File: config.mk
export PLATFORM = asap7
export DESIGN_NAME = program_loader_flat
export DESIGN_NICKNAME = d
export VERILOG_FILES = /design/src/rtl/program_loader_if.sv /design/src/rtl/program_loader.sv /design/src/flat_wrapper.sv
export SDC_FILE = /design/constraint.sdc
export NUM_CORES = 1
export LEC_CHECK = 0
export BUFFER_PORTS_ARGS = -buffer_cell BUFx4_ASAP7_75t_R
export CORE_MARGIN = 0.75
export CORE_UTILIZATION = 45
export CORNER = BC
export CTS_CLUSTER_SIZE = 16
export DETAILED_ROUTE_END_ITERATION = 10
export PLACE_DENSITY = 0.66
export SLEW_MARGIN = 20
export SYNTH_ARGS = -nofsm -noshare
export SYNTH_HDL_FRONTEND = slang
export SYNTH_SLANG_ARGS = --single-unit
File: constraint.sdc
# times in ps, capacitances in fF
create_clock -name clk -period 365 [get_ports clk]
set_input_delay 91.25 -clock clk [delete_from_list [all_inputs] [get_ports clk]]
set_output_delay 91.25 -clock clk [all_outputs]
set_load 0.5 [all_outputs]
File: src/rtl/program_loader_if.sv
// Byte-stream input, instruction-memory write port and session status of the program loader.
interface program_loader_if;
  logic        start;
  logic        in_valid;
  logic [7:0]  in_data;
  logic        in_ready;
  logic        mem_we;
  logic [31:0] mem_addr;
  logic [31:0] mem_wd;
  logic        core_hold;
  logic        busy;
  logic        done;
  logic        error;
  logic [15:0] word_count;

  modport slave (
    input  start, in_valid, in_data,
    output in_ready, mem_we, mem_addr, mem_wd, core_hold, busy, done, error, word_count
  );

  modport master (
    output start, in_valid, in_data,
    input  in_ready, mem_we, mem_addr, mem_wd, core_hold, busy, done, error, word_count
  );
endinterface

File: src/rtl/program_loader.sv
// Loads a length-prefixed, XOR-checksummed byte stream into instruction memory and
// keeps the core held in reset until a complete image has been verified.
module program_loader #(
  parameter logic [31:0] BASE_ADDR   = 32'h0000_0000,
  parameter int unsigned DEPTH_WORDS = 256
) (
  input logic             clk,
  input logic             rst,
  program_loader_if.slave bus
);

  typedef enum logic [2:0] {IDLE, LEN_LO, LEN_HI, DATA, CSUM, DONE, ERR} state_t;

  state_t      state;
  state_t      state_nxt;
  logic [15:0] len;
  logic [1:0]  byte_idx;
  logic [7:0]  csum;
  logic [23:0] word_buf;
  logic [15:0] word_count;
  logic        mem_we;
  logic [31:0] mem_addr;
  logic [31:0] mem_wd;
  logic        in_ready;
  logic        busy;
  logic        done;
  logic        error;
  logic        core_hold;
  logic        accept;
  logic        session_start;
  logic [15:0] len_in;

  assign accept        = bus.in_valid && in_ready;
  assign session_start = (state == IDLE || state == DONE || state == ERR) && bus.start;
  assign len_in        = {bus.in_data, len[7:0]};

  always_comb begin
    state_nxt = state;
    case (state)
      IDLE, DONE, ERR: if (bus.start) state_nxt = LEN_LO;
      LEN_LO:          if (accept) state_nxt = LEN_HI;
      LEN_HI: begin
        if (accept) begin
          if (32'(len_in) > DEPTH_WORDS) state_nxt = ERR;
          else if (len_in == 16'd0)      state_nxt = CSUM;
          else                           state_nxt = DATA;
        end
      end
      DATA: begin
        if (accept && byte_idx == 2'd3)
          state_nxt = (word_count + 16'd1 == len) ? CSUM : DATA;
      end
      CSUM:    if (accept) state_nxt = (bus.in_data == csum) ? DONE : ERR;
      default: state_nxt = IDLE;
    endcase
  end

  // Status flags are registered from the next state so they change together with it.
  always_ff @(posedge clk) begin
    if (rst) begin
      state      <= IDLE;
      in_ready   <= 1'b0;
      busy       <= 1'b0;
      done       <= 1'b0;
      error      <= 1'b0;
      core_hold  <= 1'b1;
      mem_we     <= 1'b0;
      mem_addr   <= BASE_ADDR;
      mem_wd     <= 32'd0;
      word_count <= 16'd0;
      len        <= 16'd0;
      byte_idx   <= 2'd0;
      csum       <= 8'd0;
      word_buf   <= 24'd0;
    end else begin
      state     <= state_nxt;
      in_ready  <= state_nxt inside {LEN_LO, LEN_HI, DATA, CSUM};
      busy      <= state_nxt inside {LEN_LO, LEN_HI, DATA, CSUM};
      done      <= (state_nxt == DONE);
      error     <= (state_nxt == ERR);
      core_hold <= (state_nxt != DONE);
      mem_we    <= 1'b0;

      if (session_start) begin
        word_count <= 16'd0;
        byte_idx   <= 2'd0;
        csum       <= 8'd0;
      end

      if (accept) begin
        csum <= csum ^ bus.in_data;
        case (state)
          LEN_LO: len[7:0]  <= bus.in_data;
          LEN_HI: len[15:8] <= bus.in_data;
          DATA: begin
            byte_idx <= byte_idx + 2'd1;
            case (byte_idx)
              2'd0: word_buf[7:0]   <= bus.in_data;
              2'd1: word_buf[15:8]  <= bus.in_data;
              2'd2: word_buf[23:16] <= bus.in_data;
              default: begin
                mem_we     <= 1'b1;
                mem_wd     <= {bus.in_data, word_buf};
                mem_addr   <= BASE_ADDR + {14'd0, word_count, 2'b00};
                word_count <= word_count + 16'd1;
              end
            endcase
          end
          default: ;
        endcase
      end
    end
  end

  assign bus.in_ready   = in_ready;
  assign bus.busy       = busy;
  assign bus.done       = done;
  assign bus.error      = error;
  assign bus.core_hold  = core_hold;
  assign bus.mem_we     = mem_we;
  assign bus.mem_addr   = mem_addr;
  assign bus.mem_wd     = mem_wd;
  assign bus.word_count = word_count;

endmodule

File: src/flat_wrapper.sv
// flat-port wrapper written by rule: the top's interface ports become plain ports
module program_loader_flat 
#(
  parameter logic [31:0] BASE_ADDR   = 32'h0000_0000,
  parameter int unsigned DEPTH_WORDS = 256
)
  (clk, rst, bus_start, bus_in_valid, bus_in_data, bus_in_ready, bus_mem_we, bus_mem_addr, bus_mem_wd, bus_core_hold, bus_busy, bus_done, bus_error, bus_word_count);
  program_loader_if bus_i ();
  input logic clk;
  input logic rst;
  input wire logic [$bits(bus_i.start)-1:0] bus_start;
  input wire logic [$bits(bus_i.in_valid)-1:0] bus_in_valid;
  input wire logic [$bits(bus_i.in_data)-1:0] bus_in_data;
  output wire logic [$bits(bus_i.in_ready)-1:0] bus_in_ready;
  output wire logic [$bits(bus_i.mem_we)-1:0] bus_mem_we;
  output wire logic [$bits(bus_i.mem_addr)-1:0] bus_mem_addr;
  output wire logic [$bits(bus_i.mem_wd)-1:0] bus_mem_wd;
  output wire logic [$bits(bus_i.core_hold)-1:0] bus_core_hold;
  output wire logic [$bits(bus_i.busy)-1:0] bus_busy;
  output wire logic [$bits(bus_i.done)-1:0] bus_done;
  output wire logic [$bits(bus_i.error)-1:0] bus_error;
  output wire logic [$bits(bus_i.word_count)-1:0] bus_word_count;
  assign bus_i.start = bus_start;
  assign bus_i.in_valid = bus_in_valid;
  assign bus_i.in_data = bus_in_data;
  assign bus_in_ready = bus_i.in_ready;
  assign bus_mem_we = bus_i.mem_we;
  assign bus_mem_addr = bus_i.mem_addr;
  assign bus_mem_wd = bus_i.mem_wd;
  assign bus_core_hold = bus_i.core_hold;
  assign bus_busy = bus_i.busy;
  assign bus_done = bus_i.done;
  assign bus_error = bus_i.error;
  assign bus_word_count = bus_i.word_count;
  program_loader #(.BASE_ADDR(BASE_ADDR), .DEPTH_WORDS(DEPTH_WORDS)) u_core (.clk(clk), .rst(rst), .bus(bus_i));
endmodule
---- Word level (Yosys, flattened, before mapping) ----
Index checks and enable logic that the tools add are counted.
storage, ports and cells
  register bits ........................... 122
  bits of input ports ..................... 12
  output and inout bits ................... 86
  logic and storage cells ................. 80
operators by class
  add/sub/neg operators ................... 2
  magnitude comparators ................... 1
  eq/ne operators ......................... 18
  muxes and demuxes ....................... 20
  bitwise gates (word level) .............. 4
  reduce and logical (&&, ||, !) cells .... 19
operators by type and width
  kind                   number
  $mux 16                4
  $mux 3                 8
  $eq 3x3->1 const B     6
  $add 16x1->16 const B  1
  $eq 16x16->1           1
  $gt 16x9->1 const B    1
  $logic_not 16->1       1
  $mux 8                 2
  $pmux 3 s5             1
  $eq 3x2->1 const B     4
  $reduce_and 3->1       4
  $reduce_or 3->1        3
  $eq 8x8->1             1
  $mux 2                 4
  $xor 8x8->8            1
  $eq 3x1->1 const B     2
  $eq 2x2->1 const B     2
  $reduce_and 2->1       2
  $reduce_bool 4->1      1
  $logic_and 1x1->1      3
  $logic_not 3->1        1
  $ne 3x3->1 const B     1
  $not 1->1              3
  $add 2x1->2 const B    1
  other kinds (5)        6

---- Logic depth before layout (Yosys ltp) ----
  depth in word-level cells ............... 8
  mapped depth ............................ 11
  mapped depth without buffers ............ 9

---- Worst setup path after synthesis ----
No wires, ideal clock.
  path type ............................... input -> register
  from .................................... input bus_in_data[7]
  to ...................................... register u_core.in_ready (netlist: u_core.bus.in_ready)
  setup time .............................. 10.4 ps
  data arrival time ....................... 279.0 ps
  required time ........................... 354.6 ps
  setup slack ............................. 75.6 ps
  stages .................................. 9
  buffers on the path ..................... 1
  cells stage by stage .................... BUFx2 OR4x1 OR4x1 OR4x1 AO221x1 OR3x1 INVx1 AO221x1 OAI21x1
between the ends
  word-level cells in the longest chain between the ends .. 7
  elaborated cells between the ends (all ways) .. 14
  those cells by class .................... order compare (1); eq/ne (5); mux (6); reduce/logical (2)
ends and longest elaborated chain
  what                                                                 RTL line              source
  start: declaration                                                   flat_wrapper.sv:13    input wire logic [$bits(bus_i.in_data)-1:0] bus_in_data;
  parallel branches: the longest is 4 deep, another holds $gt 16x9->1  -
  $pmux 3 s5 *                                                         program_loader.sv:39  case (state)
  $eq 3x1->1, or another cell as far along                             program_loader.sv:77  in_ready <= state_nxt inside {LEN_LO, LEN_HI, DATA, CSUM};
  $reduce_bool 4->1 *                                                  program_loader.sv:77
  end signal: assignment                                               program_loader.sv:77
  end: declaration                                                     program_loader.sv:24  logic in_ready;
Every way passes the cells marked *.
A chain may end at the register's enable or synchronous reset.

---- Final worst setup path ----
  from .................................... register u_core.word_count[1] (netlist: u_core.bus.word_count[1])
  to ...................................... register u_core.error (netlist: u_core.bus.error)
between the ends
  word-level cells in the longest chain between the ends .. 6
ends and longest elaborated chain
  what                      RTL line               source
  start: declaration        program_loader.sv:20   logic [15:0] word_count;
  start signal: assignment  program_loader.sv:105  word_count <= word_count + 16'd1;
  $add 16x1->16             program_loader.sv:51   state_nxt = (word_count + 16'd1 == len) ? CSUM : DATA;
  $eq 16x16->1              program_loader.sv:51
  $mux 3                    program_loader.sv:51
  $mux 3                    program_loader.sv:50   if (accept && byte_idx == 2'd3)
  $pmux 3 s5                program_loader.sv:39
  $eq 3x3->1                program_loader.sv:80   error <= (state_nxt == ERR);
  end signal: assignment    program_loader.sv:80
  end: declaration          program_loader.sv:27   logic error;
Every way passes these cells.

==> run summary <==
The die covers 243 um^2. The logs give 193 um^2 for the standard cell core area and 6210 for the via count of the routed design. The total overflow left after global routing is 0.

Quantity of gates resized following cts: 0. STA classifies the critical path endpoint as a flip-flop. Entering global routing, the biggest net connects 58 pins. The half-perimeter wire length of the detailed placement result is 1220 um, and the routed length on M3 is 792 um.

The logs give 0 for the post-route antenna net violation count and 350 ps for the signal arrival time at the worst endpoint. Sorting the synthesized cells by area gives the leading types as DFFHQNx1_ASAP7_75t_R 40%, OA211x2_ASAP7_75t_R 12%, NAND2x1_ASAP7_75t_R 7.7%, BUFx2_ASAP7_75t_R 5.8%, INVx1_ASAP7_75t_R 4.8%. The number of global-route vias before repair is 5651. In the synthesized netlist the dominant register cell turns out to be DFFHQNx1_ASAP7_75t_R.

The global placer's final weighted congestion was 0.541. The die is 15.6 um wide. The tools report the sequential area share after synthesis as 0.398. At the placement stage, the worst setup path has a slack of 53.8 ps. Buffers inserted to repair hold after CTS numbered 0.

The final standard cell utilization of the core was 0.531; the maximum level of the CTS H-tree was 4. The max-slew violation count is 0. Static timing analysis puts the maximum clock frequency at 3370 MHz. For the static leakage, the log shows 0.0702 uW. Setup repair after global routing left no endpoint under its margin. Counting flops and latches in the post-synthesis netlist gives 122. On the final layout, the worst clock skew is 4.35 ps.

Once layout is complete, the cells apart from fillers number 867. The final net count came out at 764. The clock period could shrink to 297 ps. After clock tree synthesis, the clock-pin slew on the worst setup and hold paths is 12 ps. The class of the worst hold path is flip-flop to flip-flop. The most instantiated library cell after synthesis was DFFHQNx1_ASAP7_75t_R. Initial core utilization: 0.462.

For the number of buffers inserted during clock tree synthesis, the log shows 17. Area of the mapped netlist: 89.3 um^2. The Yosys warning count is 1, and the final count of hold timing violations is 0. Data on the critical path is required at its endpoint by 418 ps. The tree is rooted in a BUFx4_ASAP7_75t_R.

Wire segments on M4 add up to 190 um in the final route. The count of routing violations after the opening detailed-route iteration was 166; the routed length on M2 was 675 um. The headroom to the max-slew limit was 0.713; the via-per-instance ratio was 7.16.

Detailed-route DRC error count: 0. The area growth from synthesis to layout was 14.9%. A synthesized cell averages 0.127 um^2. Max-cap violations in this run came to 0. The top fanout value on the critical path works out to 9.

The total placed cells including tap cells is 835, and the share of layout cells above drive strength 1 is 0.397. Critical path startpoint category: a flip-flop. The total negative setup slack is 0 ps.

The transition time at the pin with the least slew margin came out at 92.0 ps. Count of boundary I/O pins: 98. The detail-routed net length per standard cell came out at 1.98 um. The number of distinct library cells after synthesis was 40.

0 antenna diodes ended up in the layout. Counting along the longest clock path gives a buffer depth of 2. The synthesized instance count came out at 705. TritonCTS built the clock tree.

The period utilization is 0.813. The flow ran to the end, and the final reports show no timing, DRC or antenna violations. The floorplan has 51 rows. Port buffering added 81 buffers. CTS saw 122 sinks. The synthesized design spends more area on one cell type than any other, namely DFFHQNx1_ASAP7_75t_R.

The total power divided by cell area works out to 11900 mW/mm^2. The worst path meets setup with 68.1 ps of slack. The wire length reported by the detailed router is 1710 um.

The layout has 1009 filler cells. The fraction of synthesized cell area taken by the top area cell type was 0.398. The logs give 0 for the total of endpoints with negative setup slack in the final report and 5000 uV for the maximum ir drop on the vdd rail. The tools report the total global-route track usage as 0.0871. Post-CTS repair timing setup buffer count: 0. Ranked by instance count, the synthesized netlist is headed by 122 x DFFHQNx1_ASAP7_75t_R, 99 x INVx1_ASAP7_75t_R, 91 x OA211x2_ASAP7_75t_R. The first global-routing pass estimated 2760 um of wire. The final total power was 1220 uW; the fraction of registers with async set/reset was 0. Die boundary height: 15.6 um.

The clock insertion delay at the later pin of the skew report is 62 ps, and the number of detailed-route iterations in the first pass is 3. Routed signal wires occupy layers up through M5. The classification of the worst setup path was flip-flop to flip-flop.
[final cells by class]
| cell class | instances | area [um^2] | area share |
|---|---|---|---|
| tap | 102 | 2.97 | 0.0290 |
| timing repair buffer | 89 | 9.14 | 0.0891 |
| tie | 16 | 0.700 | 0.00682 |
| sequential | 122 | 35.6 | 0.347 |
| clock buffer | 20 | 4.48 | 0.0436 |
| inverter | 101 | 4.46 | 0.0435 |
| clock inverter | 12 | 1.82 | 0.0178 |
| multi-input combinational | 405 | 43.4 | 0.423 |
[layout by cell type (no fill, tap or decap), drive strengths merged, types with 4 or more instances in the layout]
cell type	instances
NOR2	22
NAND2	81
OR4	13
DFFHQN	122
XNOR2	23
AND3	14
XOR2	4
AOI21	11
OA21	27
OA211	91
OR3	33
AND4	5
OR2	15
TIELO	16
AO221	5
OAI21	6
INV	110
AND2	12
AO21	20
NOR3	6
BUF	109
[worst max-delay path, cell delays in order, from the launching register on]
cell                  delay, ps
DFFHQNx1_ASAP7_75t_R         54
OR4x1_ASAP7_75t_R            43
OR4x1_ASAP7_75t_R            56
OR3x1_ASAP7_75t_R            31
AOI211x1_ASAP7_75t_R         13
AND5x2_ASAP7_75t_R           34
AO21x2_ASAP7_75t_R           21
NAND2x2_ASAP7_75t_R           9
INVx2_ASAP7_75t_R             9
AND2x4_ASAP7_75t_R           13
[routing by layer]
layer / up-vias / GRT usage
M7: - / 0
M6: 0 / 0
M5: 0 / 0.0273
M4: 68 / 0.0323
M3: 394 / 0.165
M2: 3335 / 0.203
M1: 2413 / -
[through the flow]
stage	hold slack, ps	cell area (um^2)
finish	45.9	103
global route	47.6	103
CTS	45.9	103
detailed placement	45.1	96.3
global placement	45.4	96.3
floorplan	43.9	89.9
[cell families after synthesis]
| family | count (synthesis) | share of synthesized area |
|---|---|---|
| AO/OA/AOI/OAI | 170 | 0.218 |
| buffers and inverters | 177 | 0.115 |
| AND/OR/NAND/NOR | 206 | 0.217 |
| adder cells (fa/ha/maj) | 2 | 0.00294 |
| XOR/XNOR | 27 | 0.0488 |
| flip-flops | 122 | 0.398 |
| other | 1 | 0.000490 |
[sequential cells by signal, indices dropped and copies added, names as in the netlist, 2 cells and up]
signal and count:
u_core.bus.mem_addr 16, u_core.bus.mem_wd 32, u_core.bus.word_count 16, u_core.byte_idx 2, u_core.csum 8, u_core.len 16
u_core.state 3, u_core.word_buf 24
[final timing paths]
kind | start | to | slack [ps] | cells past startpoint
min | u_core.bus.mem_addr[3] | u_core.bus.mem_addr[3] | 46 | 2
max | u_core.bus.word_count[1] | u_core.bus.error | 68 | 9
min reg2reg | u_core.bus.mem_addr[3] | u_core.bus.mem_addr[3] | 46 | 2
max reg2reg | u_core.bus.word_count[1] | u_core.bus.error | 68 | 9
[report_power, final]
part / switching, uW / internal (uW)
registers: 5.66 / 512
logic: 43.0 / 38.2
clock network: 250 / 374
total: 299 / 924
(Power assumes the default switching activity.)
